### config.mk
export PLATFORM = ihp-sg13g2
export DESIGN_NAME = logic_pipe_unit
export DESIGN_NICKNAME = d
export VERILOG_FILES = /design/src/rtl/logic_pipe_unit.sv
export SDC_FILE = /design/constraint.sdc
export NUM_CORES = 1
export LEC_CHECK = 0
export BUFFER_PORTS_ARGS = -buffer_cell sg13g2_buf_2
export CORE_MARGIN = 20
export CORE_UTILIZATION = 45
export CTS_BUF_LIST = sg13g2_buf_8 sg13g2_buf_16
export DETAILED_ROUTE_END_ITERATION = 6
export PLACE_DENSITY = 0.69
export SETUP_SLACK_MARGIN = 0.1
export SYNTH_ARGS = -nofsm -noshare
export SYNTH_HDL_FRONTEND = slang
export SYNTH_SLANG_ARGS = --single-unit
### constraint.sdc
create_clock -name clkIn -period 1.45 [get_ports clkIn]
set_input_delay 0.0725 -clock clkIn [delete_from_list [all_inputs] [get_ports clkIn]]
set_output_delay 0.0725 -clock clkIn [all_outputs]
set_load 0.02 [all_outputs]
### src/rtl/logic_pipe_unit.sv
// Registered N-operand bitwise fold (AND/OR/XOR, inversions, PASS) with valid/ready and multi-beat accumulation.
// Optional beat counter output enabled by LOGIC_PIPE_BEATCNT_EN.
module logic_pipe_unit #(
  parameter int WIDTH  = 8,
  parameter int NUM_IN = 2
) (
  input  logic                    clkIn,
  input  logic                    rstIn,
  input  logic                    validIn,
  output logic                    readyOut,
  input  logic [NUM_IN*WIDTH-1:0] aIn,
  input  logic [2:0]              opIn,
  input  logic                    accIn,
  input  logic                    lastIn,
  output logic                    validOut,
  input  logic                    readyIn,
  output logic [WIDTH-1:0]        yOut
`ifdef LOGIC_PIPE_BEATCNT_EN
  ,
  output logic [7:0]              beatsOut
`endif
);

  typedef enum logic {IDLE = 1'b0, ACC = 1'b1} state_t;

  state_t           state_q, state_d;
  logic [WIDTH-1:0] acc_q, acc_d;
  logic [2:0]       op_q, op_d;
  logic             acc_flag_q, acc_flag_d;
  logic             valid_q, valid_d;
  logic [WIDTH-1:0] y_q, y_d;

  logic             in_acc, accept, done;
  logic [2:0]       op_eff;
  logic [WIDTH-1:0] beat_r, merged;

  // Fold one beat's operands with the base op of the code; inversion is deferred to the output.
  function automatic logic [WIDTH-1:0] base_fold(input logic [2:0] op,
                                                 input logic [NUM_IN*WIDTH-1:0] a);
    logic [WIDTH-1:0] r;
    r = a[WIDTH-1:0];
    case (op)
      3'd0, 3'd3: for (int k = 1; k < NUM_IN; k++) r = r & a[k*WIDTH +: WIDTH];
      3'd1, 3'd4: for (int k = 1; k < NUM_IN; k++) r = r | a[k*WIDTH +: WIDTH];
      3'd2, 3'd5: for (int k = 1; k < NUM_IN; k++) r = r ^ a[k*WIDTH +: WIDTH];
      3'd6:       r = a[WIDTH-1:0];
      default:    r = '0;
    endcase
    return r;
  endfunction

  function automatic logic [WIDTH-1:0] combine(input logic [2:0] op,
                                               input logic [WIDTH-1:0] acc,
                                               input logic [WIDTH-1:0] r);
    logic [WIDTH-1:0] m;
    case (op)
      3'd0, 3'd3: m = acc & r;
      3'd1, 3'd4: m = acc | r;
      3'd2, 3'd5: m = acc ^ r;
      3'd6:       m = r;
      default:    m = '0;
    endcase
    return m;
  endfunction

  function automatic logic [WIDTH-1:0] fin_op(input logic [2:0] op,
                                              input logic [WIDTH-1:0] x);
    logic [WIDTH-1:0] f;
    case (op)
      3'd3, 3'd4, 3'd5: f = ~x;
      3'd7:             f = '0;
      default:          f = x;
    endcase
    return f;
  endfunction

  assign readyOut = !valid_q || readyIn;
  assign accept   = validIn && readyOut;
  assign in_acc   = (state_q == ACC) && acc_flag_q;
  // Op and accumulate mode belong to the first beat of a packet.
  assign op_eff   = in_acc ? op_q : opIn;
  assign beat_r   = base_fold(op_eff, aIn);
  assign merged   = in_acc ? combine(op_q, acc_q, beat_r) : beat_r;
  assign done     = accept && (in_acc ? lastIn : (!accIn || lastIn));

`ifdef LOGIC_PIPE_BEATCNT_EN
  logic [7:0] cnt_q, cnt_d;
  logic [7:0] beats_q, beats_d;
  logic [7:0] cnt_inc;

  assign cnt_inc = (cnt_q == 8'hFF) ? 8'hFF : cnt_q + 8'd1;
`endif

  always_comb begin
    state_d    = state_q;
    acc_d      = acc_q;
    op_d       = op_q;
    acc_flag_d = acc_flag_q;
    valid_d    = valid_q;
    y_d        = y_q;
`ifdef LOGIC_PIPE_BEATCNT_EN
    cnt_d      = cnt_q;
    beats_d    = beats_q;
`endif
    if (valid_q && readyIn) valid_d = 1'b0;
    if (accept) begin
      if (done) begin
        valid_d    = 1'b1;
        y_d        = fin_op(op_eff, merged);
        state_d    = IDLE;
        acc_flag_d = 1'b0;
`ifdef LOGIC_PIPE_BEATCNT_EN
        beats_d    = in_acc ? cnt_inc : 8'd1;
`endif
      end else begin
        acc_d   = merged;
        state_d = ACC;
        if (!in_acc) begin
          op_d       = opIn;
          acc_flag_d = 1'b1;
        end
`ifdef LOGIC_PIPE_BEATCNT_EN
        cnt_d = in_acc ? cnt_inc : 8'd1;
`endif
      end
    end
  end

  always_ff @(posedge clkIn) begin
    if (rstIn) begin
      state_q    <= IDLE;
      acc_q      <= '0;
      op_q       <= '0;
      acc_flag_q <= 1'b0;
      valid_q    <= 1'b0;
      y_q        <= '0;
`ifdef LOGIC_PIPE_BEATCNT_EN
      cnt_q      <= '0;
      beats_q    <= '0;
`endif
    end else begin
      state_q    <= state_d;
      acc_q      <= acc_d;
      op_q       <= op_d;
      acc_flag_q <= acc_flag_d;
      valid_q    <= valid_d;
      y_q        <= y_d;
`ifdef LOGIC_PIPE_BEATCNT_EN
      cnt_q      <= cnt_d;
      beats_q    <= beats_d;
`endif
    end
  end

  assign validOut = valid_q;
  assign yOut     = y_q;
`ifdef LOGIC_PIPE_BEATCNT_EN
  assign beatsOut = beats_q;
`endif

endmodule
Word level (Yosys, flattened, before mapping)
Cells that the tools add are included.

word-level totals
  register bits after elaboration = 22
  bits in latches = 0
  bits in writable memories = 0
  bits in read-only memories = 0
  output and inout bits = 10
  memories kept = 0

cells by class
  $add $sub $neg = 0
  multipliers = 0
  div/mod/pow operators = 0
  order comparisons = 0
  equality and inequality tests = 14
  shifts and indexed selects = 0
  mux-type cells = 12
  bitwise gates (word level) = 8
  reduce and logical (&&, ||, !) cells = 20

operators by type and width
  cell                number
  $pmux 8 s4          2
  $eq 3x3->1 const B  7
  $and 8x8->8         2
  $or 8x8->8          2
  $pmux 8 s2          1
  $xor 8x8->8         2
  $eq 3x2->1 const B  4
  $reduce_or 2->1     6
  $mux 8              1
  $not 8->8           1
  $mux 1              7
  $eq 3x1->1 const B  2
  $logic_not 3->1     2
  $reduce_and 2->1    3
  $logic_and 1x1->1   4
  $mux 3              1
  $reduce_or 3->1     1
  $logic_not 1->1     2
  $logic_or 1x1->1    2
  $ne 2x1->1 const B  1
  $not 1->1           1

Depth between registers and ports, before layout
Gate-level depths: netlist of the first run.

  depth after elaboration = 10
  depth in mapped cells = 8
  depth with buffers taken out = 7

Worst setup path before layout of the first run
OpenSTA, ideal clock, no wires.

  path type = flip-flop to flip-flop
  start point = reg state_q
  end point = reg y_q[2] (netlist: yOut[2])
  library setup time = 122 ps
  arrival time = 1314 ps
  setup slack = 14 ps
  stages on the path, launching flop included = 9
  path through = dfrbpq_1 and2_1 buf_4 o21ai_1 o21ai_1 a22oi_1 mux2_1 a22oi_1 mux2_1

on the way
  word-level cells in the longest chain between the ends = 10
  elaborated cells between the ends (all ways) = 25
  classes of those cells = 7 x eq/ne; 6 x mux; 4 x bitwise; 8 x reduce/logical

ends and longest elaborated chain
  what                                 line    text
  start: declaration                   26      state_t state_q, state_d;
  start signal: assignment             142     state_q <= state_d;
  $logic_and 1x1->1 (*)                79      assign in_acc = (state_q == ACC) && acc_flag_q;
  $mux 3                               -
  $eq 3x3->1 (tied with other cells)   42, 69
  $reduce_or 2->1                      42      case (op)
  $pmux 8 s4                           42
  $xor 8x8->8 (tied with other cells)  59      3'd2, 3'd5: m = acc ^ r;
  $pmux 8 s4                           56      case (op)
  $mux 8                               83      assign merged = in_acc ? combine(op_q, acc_q, beat_r) : beat_r;
  $not 8->8                            70      3'd3, 3'd4, 3'd5: f = ~x;
  $pmux 8 s2                           69      case (op)
  end signal: assignment               147     y_q <= y_d;
  end: declaration                     31      logic [WIDTH-1:0] y_q, y_d;

Mark *: on every way between the ends. The rest lies on a longest branch, timed or not.
A chain may end at the register's enable or synchronous reset.

Worst setup path in the final report of the first run
  start point = reg acc_flag_q
  end point = reg y_q[2] (netlist: yOut[2])

on the way
  word-level cells in the longest chain between the ends = 10
  elaborated cells between the ends (all ways) = 25
  classes of those cells = 7 x eq/ne; 6 x mux; 4 x bitwise; 8 x reduce/logical

ends and longest elaborated chain
  what                                 line    text
  start: declaration                   29      logic acc_flag_q, acc_flag_d;
  start signal: assignment             145     acc_flag_q <= acc_flag_d;
  $logic_and 1x1->1 (*)                79
  $mux 3                               -
  $eq 3x3->1 (tied with other cells)   42, 69
  $reduce_or 2->1                      42
  $pmux 8 s4                           42
  $xor 8x8->8 (tied with other cells)  59
  $pmux 8 s4                           56
  $mux 8                               83
  $not 8->8                            70
  $pmux 8 s2                           69

Marked as above.

==> run_results.csv, run 1 <==
group,metric,value,unit
routing,dr.pass1.iters,4,
clock_network,cts_tree,"done",
clock_network,cts.clk_slew.worst_paths,30,ps
synthesis,synth_area,0.00323,mm^2
synthesis,synth-seq-cells,22,
power,p_leak,171,nW
worst_hold_path,hold-path-cell-count,2,
critical_path,crit_buf_inv,1,
worst_hold_path,hp-start,"rstIn",
sta,min_period,1490,ps
synthesis,synth-main-ff-cell,"dfrbpq_1",
routing,ant_nets,0,
clock_network,numCtsBuffers,5,
power,power_density,406,mW/mm^2
critical_path,startpoint_type,"flip-flop",
power,p_seq_share,53.4,%
critical_path,reg2reg_depth,8,
power,finalPower,0.00173,W
sta,drv_fanout,0,
critical_path,cpMaxStageDelayCell,"dfrbpq_2",
placement,io_buffers,34,
sta,fin_ws,-35.8,ps
synthesis,synth_seq_area_share,33.4,%
synthesis,synthTopCellsByArea,"dfrbpq_1, nand2_1, mux2_1, nand2b_1, o21ai_1",
run_status,violations,"setup timing",
critical_path,crit_family,"compound AO/OA/AOI/OAI gates",
layout,antenna_cells,0,
clock_network,ctsLongestPathBuffers,2,
die,boundaryPins,35,
critical_path,endpoint_kind,"flip-flop",
sta,worstMarginPinSlew,229,ps
grt,grt_first_pass_wirelength,11.6,mm
sta,fmax,673,MHz
grt,antenna_found_initial,0,
sta,finalHoldViolCount,0,
clock_network,clock_latency,140,ps
layout,fin_nets,371,
routing,viasPerCell,5.51,
die,initial_utilization,48.1,%
placement,pre_cts_ws,-110,ps
clock_network,h-tree-depth,2,
die,coreArea,0.00671,mm^2
layout,final_common_cell,"buf_2",
worst_hold_path,min_path_type,"in -> reg",
sta,slew_violations,0,
run_status,status,"finished, violations left",
layout,final.fill_count,388,
grt,grt_usage,6.51,%
layout,final_cell_mix,"buf_2, buf_1, nand2_1",
critical_path,cp_slowest_stage_delay,210,ps
sta,finalSetupViolations,2,
job,cap_violations,0,
die,n_tap_cell,0,
synthesis,yosys.area.top_type,"dfrbpq_1",
layout,drive_above_1_share,22.5,%
power,combPwrFrac,21.8,%
synthesis,syn-instance-count,235,
worst_hold_path,hold_path_end,"acc_q[7]",
grt,grt_max_degree,9,
power,p_int,0.00134,W
synthesis,synthDominantCellAreaShare,33.4,%
grt,grt-ovfl-total,0,
critical_path,reg2reg_from,"acc_flag_q",
die,die_area,0.0155,mm^2
placement,place_congestion,0.512,
critical_path,timing.rr.end,"yOut[2]",
routing,wl_per_cell,21.1,um
power,p_clk_share,24.9,%
sta,period_share,102,%
critical_path,crit_cells,8,
synthesis,ys_warn_count,1,
sta,maxSlewHeadroom,90.9,%
power,p_sw_share,22.5,%
die,chipHeight,125,um
die,rows,21,
synthesis,ys_types,28,
grt,grt_pass1_vias,1951,
critical_path,crit_arrival,1510,ps
clock_network,cts.hold.buffers_added,0,
sta,skew,3.69,ps
routing,routed_wl,7.31,mm
placement,dp_hpwl,5.54,mm
critical_path,cp.required,1470,ps
critical_path,crit_fanout,7,
power,switchingPower,0.000390,W
power,ir_worst_vdd,0.0118,V
critical_path,crit_path_cell_trace,"and2_2 > o21ai_1 > buf_1 > o21ai_1 > a22oi_1 > mux2_1 > a22oi_1 > mux2_1",
clock_network,clockRootBuffer,"buf_8",
critical_path,path_class,"reg -> reg",
layout,area_growth,32.0,%
routing,remaining_drc_errors,0,
sta,rsz0062_at_grt,"true",
routing,drt-initial-drc-count,66,
routing,via_count,1912,
critical_path,rrSetupSlack,-40,ps
clock_network,cts_sinks,22,
die,die_w,125,um
synthesis,syn_avg_cell_area,13.7,um^2
## power by group through the flow
stage | combinational (W) | clock (W) | sequential, W
2_1_floorplan | 0.000212 | 0 | 0.000935
3_3_place_gp | 0.000325 | 0 | 0.000926
3_5_place_dp | 0.000330 | 0 | 0.000929
4_1_cts | 0.000350 | 0.000435 | 0.000923
5_1_grt | 0.000415 | 0.000459 | 0.000928
6_report | 0.000377 | 0.000430 | 0.000923
## flip-flops by register name (all words and copies together), names as in the netlist
name        flops
state_q         1
acc_q           8
op_q            3
yOut            8
acc_flag_q      1
validOut        1
## stage by stage
stage          hold slack, ps  TNS [ps]  area, um^2  util [%]  instances
5_1_grt                   114      -763        4260      63.5        347
4_1_cts                   104         0        4130      61.6        335
6_report                  110     -43.2        4260      63.5        347
3_3_place_gp              253     -37.4        3800      56.7        307
2_1_floorplan             191         0        3380         -        256
3_5_place_dp              253      -248        3800      56.7        307
## layer usage
layer / wire length [um] / up-vias / track usage, %
Metal5: 0 / - / 0
Metal4: 143 / 0 / 0
Metal3: 3230 / 34 / 10.7
Metal2: 3940 / 842 / 15.9
Metal1: - / 1036 / -
## timing repair
| item | 4_1_cts | 5_1_grt |
|---|---|---|
| pin swaps | 23 | 22 |
| setup buffers | 20 | 12 |
| endpoints found under the setup margin | 14 | 19 |
| resized for setup | 12 | 14 |
## Yosys cell counts, types with 2 or more instances
library cell / count
nor2_1: 12
nor2b_1: 3
nand3_1: 6
nand4_1: 2
and2_1: 9
dfrbpq_1: 22
a22oi_1: 8
and3_1: 6
mux2_1: 15
nand2_1: 41
a21oi_1: 18
buf_1: 5
a21o_1: 9
a221oi_1: 2
mux2_2: 6
nor3_1: 6
nand2b_1: 24
a21oi_2: 2
inv_1: 6
o21ai_1: 21
nand3b_1: 5
## how the worst max path moves through the flow
stage                   end        from  slack (ps)
global placement    yOut[2]     state_q         -40
finish              yOut[2]  acc_flag_q         -40
floorplan           yOut[2]     op_q[2]          60
CTS                 yOut[2]  acc_flag_q          20
detailed placement  yOut[2]     state_q        -110
global route        yOut[2]  acc_flag_q        -110
## layout make-up
class	count	area (um^2)	share of cell area (%)
timing repair buffer	90	764	17.9
clock buffer	5	118	2.77
tie	22	160	3.75
inverter	6	32.7	0.767
clock inverter	3	16.3	0.383
sequential	22	1090	25.5
multi-input combinational	199	2080	48.9
## worst register-to-register path, stage by stage (launching register included)
cell and delay [ps]:
dfrbpq_2 210, and2_2 120, o21ai_1 120, buf_1 110
o21ai_1 60, a22oi_1 180, mux2_1 210, a22oi_1 150
mux2_1 200
## kinds of logic (layout without fill, tap and decap cells)
logic type                count (synthesis)  after routing  synth area share [%]
DFF                                      22             22                  33.4
buffers and inverters                    13            104                  3.32
AOI/OAI and AO/OA                        60             60                  19.0
muxes                                    21             21                  12.1
other                                     1             22                 0.225
and+or+nand+nor                         117            117                  31.4
xor gates and xnor gates                  1              1                 0.450
Note: power is estimated with default switching activity, not from simulation.
==> inputs of run 2 (changes only) <==
--- a/config.mk
+++ b/config.mk
@@ -5,7 +5,7 @@
 export SDC_FILE = /design/constraint.sdc
 export NUM_CORES = 1
 export LEC_CHECK = 0
-export BUFFER_PORTS_ARGS = -buffer_cell sg13g2_buf_2
+export BUFFER_PORTS_ARGS = -buffer_cell sg13g2_buf_1
 export CORE_MARGIN = 20
 export CORE_UTILIZATION = 45
 export CTS_BUF_LIST = sg13g2_buf_8 sg13g2_buf_16
==> run 2 against run 1 <==
  * The flow now finishes without violations
  * Critical path depth stayed put
  * Setup slack improved by 43 ps
  * Combinational power fell by 3%
  * Register-to-register slack improved by 40 ps
  * Highest routed layer unchanged
==> run_results.csv, run 2 (synthesis results as in run 1) <==
group,metric,value,unit
run_status,status,"complete, no violations",
critical_path,crit_path_cell_trace,"and2_2 > o21ai_1 > buf_1 > o21ai_1 > a22oi_1 > mux2_1 > a22oi_1 > mux2_1",
critical_path,crit_buf_inv,1,
layout,fin_cells,342,
placement,placed_area,0.00376,mm^2
sta,rsz0062_at_grt,"true",
power,ir_worst_vdd,0.00475,V
sta,worstMarginPinSlew,219,ps
sta,min_period,1440,ps
routing,via_count,1870,
layout,multi_input_area,0.00207,mm^2
sta,fmax,693,MHz
routing,dr.pass1.iters,4,
layout,fin_nets,366,
placement,place_congestion,0.512,
clock_network,cts.hold.buffers_added,0,
power,combPwrFrac,21.4,%
clock_network,h-tree-depth,2,
clock_network,ctsLongestPathBuffers,2,
die,coreArea,0.00671,mm^2
routing,metal2Wirelength,3.63,mm
sta,finalSetupTns,0,ps
sta,finalHoldViolCount,0,
grt,antenna_found_initial,0,
die,die_w,125,um
routing,metal4_length,113,um
die,rows,21,
die,n_tap_cell,0,
layout,antenna_cells,0,
routing,ant_nets,0,
power,switchingPower,0.000381,W
power,p_sw_share,22.2,%
die,initial_utilization,48.1,%
placement,dp_hpwl,5.34,mm
power,p_seq_share,53.7,%
clock_network,numCtsBuffers,5,
critical_path,crit_arrival,1470,ps
sta,slew_violations,0,
critical_path,cp_slowest_stage_delay,210,ps
die,die_area,0.0155,mm^2
sta,drv_fanout,0,
job,cap_violations,0,
grt,grt_usage,6.10,%
clock_network,cts_tree,"done",
routing,wl_metal3,3.03,mm
power,p_int,0.00133,W
power,p_clk_share,24.9,%
critical_path,startpoint_type,"flip-flop",
die,chipHeight,125,um
clock_network,cts.clk_slew.worst_paths,30,ps
placement,io_buffers,34,
critical_path,crit_fanout,7,
placement,placed_cells,310,
grt,grt_pass1_vias,1891,
layout,final_cell_mix,"buf_1, nand2_1, nand2b_1",
die,boundaryPins,35,
worst_hold_path,min_path_type,"in -> reg",
sta,finalSetupViolations,0,
layout,finalCoreUtilization,63.0,%
critical_path,cp.required,1480,ps
critical_path,endpoint_kind,"flip-flop",
layout,area_growth,30.9,%
layout,final_common_cell,"buf_1",
power,power_density,406,mW/mm^2
clock_network,clockRootBuffer,"buf_8",
layout,drive_above_1_share,12.3,%
routing,routed_wl,6.77,mm
sta,skew,3.93,ps
clock_network,clock_latency,140,ps
power,p_leak,178,nW
grt,grt-ovfl-total,0,
routing,remaining_drc_errors,0,
sta,period_share,99.5,%
layout,final.fill_count,368,
layout,ff_latch_area,0.00108,mm^2
layout,stdcell_area,0.00422,mm^2
power,finalPower,0.00171,W
critical_path,crit_family,"compound AO/OA/AOI/OAI gates",
critical_path,cpMaxStageDelayCell,"dfrbpq_2",
grt,grt_max_degree,9,
clock_network,cts_sinks,22,
routing,viasPerCell,5.47,
sta,maxSlewHeadroom,91.3,%
critical_path,path_class,"reg -> reg",
routing,wl_per_cell,19.8,um
routing,drt-initial-drc-count,97,
grt,grt_first_pass_wirelength,10.9,mm
## run 2: changes by cell type in the layout (fill, tap and decap cells not counted), sizes merged
cell  previous run  this run
buf             95        90
## run 2: timing repair
action,in CTS,in global routing
setup endpoints to repair,14,19
setup buffers,11,13
pin swaps,19,19
gates resized for setup,6,19
## run 2: power groups by stage
stage,Clock (W),Combinational (W),Sequential [W]
finish,0.000426,0.000367,0.000921
global route,0.000457,0.000407,0.000925
CTS,0.000432,0.000335,0.000920
detailed placement,0,0.000321,0.000927
global placement,0,0.000316,0.000925
floorplan,0,0.000212,0.000935
## run 2: worst paths after layout
kind	slack, ps	endpoint	start	cells after the start
max reg2reg	8	yOut[2]	state_q	8
max	8	yOut[2]	state_q	8
min	180	acc_flag_q	validIn	3
min reg2reg	280	yOut[7]	yOut[7]	2
## run 2: layout make-up
type | count | share of cell area (%)
clock buffer | 5 | 2.79
clock inverter | 3 | 0.387
inverter | 6 | 0.774
multi-input combinational | 199 | 48.9
sequential | 22 | 25.7
tie | 22 | 3.78
timing repair buffer | 85 | 17.7
## run 2: worst reg2reg max path, delay by kind of cell, from the launching register on
family | cells | stage delay, ps
AO/OA/AOI/OAI | 4 | 500
buffers and inverters | 1 | 120
multiplexers | 2 | 380
flip-flops | 1 | 210
AND/OR/NAND/NOR | 1 | 110
## run 2: metrics by stage
| stage | hold WS (ps) | setup WS (ps) |
|---|---|---|
| floorplan | 191 | 63.2 |
| global placement | 271 | -15.7 |
| detailed placement | 276 | -58.7 |
| CTS | 173 | 12.3 |
| global route | 206 | -95.6 |
| finish | 178 | 7.55 |
## run 2: per-layer routing
| layer | part of all wire (%) | track usage, % | vias up |
|---|---|---|---|
| Metal1 | - | - | 1031 |
| Metal2 | 54 | 15.3 | 810 |
| Metal3 | 45 | 9.77 | 29 |
| Metal4 | 1.7 | 0 | 0 |
| Metal5 | 0 | 0 | - |
==> inputs of run 3 (changes only) <==
--- a/config.mk
+++ b/config.mk
@@ -10,8 +10,9 @@
 export CORE_UTILIZATION = 45
 export CTS_BUF_LIST = sg13g2_buf_8 sg13g2_buf_16
 export DETAILED_ROUTE_END_ITERATION = 6
-export PLACE_DENSITY = 0.69
+export PLACE_DENSITY = 0.66
 export SETUP_SLACK_MARGIN = 0.1
+export SKIP_LAST_GASP = 1
 export SYNTH_ARGS = -nofsm -noshare
 export SYNTH_HDL_FRONTEND = slang
 export SYNTH_SLANG_ARGS = --single-unit
==> constraint.sdc (replaced) <==
create_clock -name clkIn -period 1.75 [get_ports clkIn]
set_input_delay 0.0875 -clock clkIn [delete_from_list [all_inputs] [get_ports clkIn]]
set_output_delay 0.0875 -clock clkIn [all_outputs]
set_load 0.02 [all_outputs]
==> run 3 against run 2 <==
  * Via count fell by 8.0%
  * Core utilization fell by 6.7 points
  * Clock skew barely moved
  * Sequential power fell by 17%
  * Critical path type unchanged
  * Final cell count fell by 12%
  * Count of clock-buffer cells in the layout did not move
==> run_results.csv, run 3 (synthesis results as in run 1) <==
group,metric,value,unit
worst_hold_path,min_path_type,"in -> reg",
grt,grt-ovfl-total,0,
layout,final.fill_count,396,
power,p_clk_share,25.8,%
power,switchingPower,0.000302,W
grt,grt_max_degree,9,
layout,fin_cells,302,
routing,via_count,1721,
routing,dr.pass1.iters,4,
critical_path,path_class,"reg -> reg",
sta,finalHoldViolCount,0,
layout,antenna_cells,0,
grt,antenna_found_initial,0,
routing,drt-initial-drc-count,74,
critical_path,crit_arrival,1570,ps
sta,worstMarginPinSlew,334,ps
sta,slew_violations,0,
clock_network,cts_sinks,22,
run_status,status,"complete, no violations",
die,die_area,0.0155,mm^2
layout,multi_input_area,0.00203,mm^2
layout,drive_above_1_share,5.63,%
die,rows,21,
power,finalPower,0.00137,W
sta,fin_ws,209,ps
critical_path,startpoint_type,"flip-flop",
sta,drv_fanout,0,
clock_network,cts.clk_slew.worst_paths,30,ps
layout,final_common_cell,"buf_1",
sta,maxSlewHeadroom,86.7,%
clock_network,numCtsBuffers,5,
sta,skew,3.61,ps
layout,ff_latch_area,0.00108,mm^2
placement,io_buffers,34,
sta,min_period,1540,ps
placement,placed_cells,292,
die,n_tap_cell,0,
clock_network,clock_latency,140,ps
power,p_leak,198,nW
placement,place_congestion,0.533,
routing,remaining_drc_errors,0,
power,p_int,0.00107,W
layout,area_growth,16.9,%
critical_path,cp.required,1780,ps
clock_network,ctsLongestPathBuffers,2,
sta,finalSetupViolations,0,
die,coreArea,0.00671,mm^2
placement,dp_hpwl,5.27,mm
grt,grt_first_pass_wirelength,10.5,mm
die,chipHeight,125,um
power,ir_worst_vdd,0.00464,V
grt,grt_usage,5.87,%
sta,rsz0062_at_grt,"false",
sta,period_share,88.1,%
power,combPwrFrac,18.5,%
clock_network,cts_tree,"done",
critical_path,crit_fanout,7,
die,boundaryPins,35,
placement,pre_cts_ws,150,ps
routing,wl_per_cell,21.7,um
layout,final_cell_mix,"buf_1, nand2_1, nand2b_1",
clock_network,h-tree-depth,2,
power,p_seq_share,55.7,%
die,initial_utilization,48.1,%
layout,fin_nets,327,
sta,fmax,649,MHz
grt,grt_pass1_vias,1762,
routing,ant_nets,0,
routing,viasPerCell,5.70,
power,p_sw_share,22.1,%
power,power_density,363,mW/mm^2
sta,finalSetupTns,0,ps
routing,routed_wl,6.55,mm
critical_path,endpoint_kind,"flip-flop",
die,die_w,125,um
job,cap_violations,0,
clock_network,clockRootBuffer,"buf_8",
-- run 3: power by group through the flow --
| stage | Combinational, W | Sequential [W] | Clock, W |
|---|---|---|---|
| 5_1_grt | 0.000281 | 0.000766 | 0.000378 |
| 2_1_floorplan | 0.000176 | 0.000773 | 0 |
| 3_5_place_dp | 0.000250 | 0.000768 | 0 |
| 3_3_place_gp | 0.000248 | 0.000767 | 0 |
| 4_1_cts | 0.000251 | 0.000762 | 0.000358 |
| 6_report | 0.000254 | 0.000762 | 0.000352 |
-- run 3: what timing repair did --
| action | 4_1_cts | 5_1_grt |
|---|---|---|
| setup endpoints to repair | 0 | 9 |
| setup buffers | 0 | 3 |
| hold buffers | 0 | 0 |
| gates resized for setup | 0 | 1 |
-- run 3: cell type report --
cell class / count / area share (%)
Sequential cell: 22 / 28.6
Clock buffer: 5 / 3.13
Tie cell: 22 / 4.23
Timing Repair Buffer: 46 / 8.99
Multi-Input combinational cell: 199 / 53.9
Inverter: 6 / 0.866
Clock inverter: 2 / 0.289
-- run 3: critical path, stage by stage, from the launching register on --
cell	delay, ps
dfrbpq_1	220
and2_1	120
o21ai_1	280
o21ai_1	130
a22oi_1	180
mux2_1	200
a22oi_1	110
mux2_1	180
-- run 3: metal layers --
metal / routed length [um] / vias up / GRT usage [%] / part of all wire, %
Metal1: - / 947 / - / -
Metal2: 3200 / 751 / 13.2 / 49
Metal3: 3240 / 23 / 10.4 / 49
Metal4: 115 / 0 / 0.301 / 1.8
Metal5: 0 / - / 0 / 0
-- run 3: metrics by stage --
| step | util (%) | hold WS [ps] | area, um^2 |
|---|---|---|---|
| after floorplan | - | 207 | 3380 |
| after global placement | 54.0 | 271 | 3620 |
| after detailed placement | 54.0 | 276 | 3620 |
| after CTS | 55.9 | 180 | 3750 |
| after global routing | 56.3 | 199 | 3770 |
| final | 56.3 | 168 | 3770 |
-- run 3: worst paths after layout --
check / start / to / slack (ps) / depth (start not counted)
worst max-delay path: state_q / yOut[2] / 210 / 7
worst min-delay path: rstIn / validOut / 170 / 2
worst max register to register: state_q / yOut[2] / 210 / 7
worst min register to register: yOut[7] / yOut[7] / 280 / 2
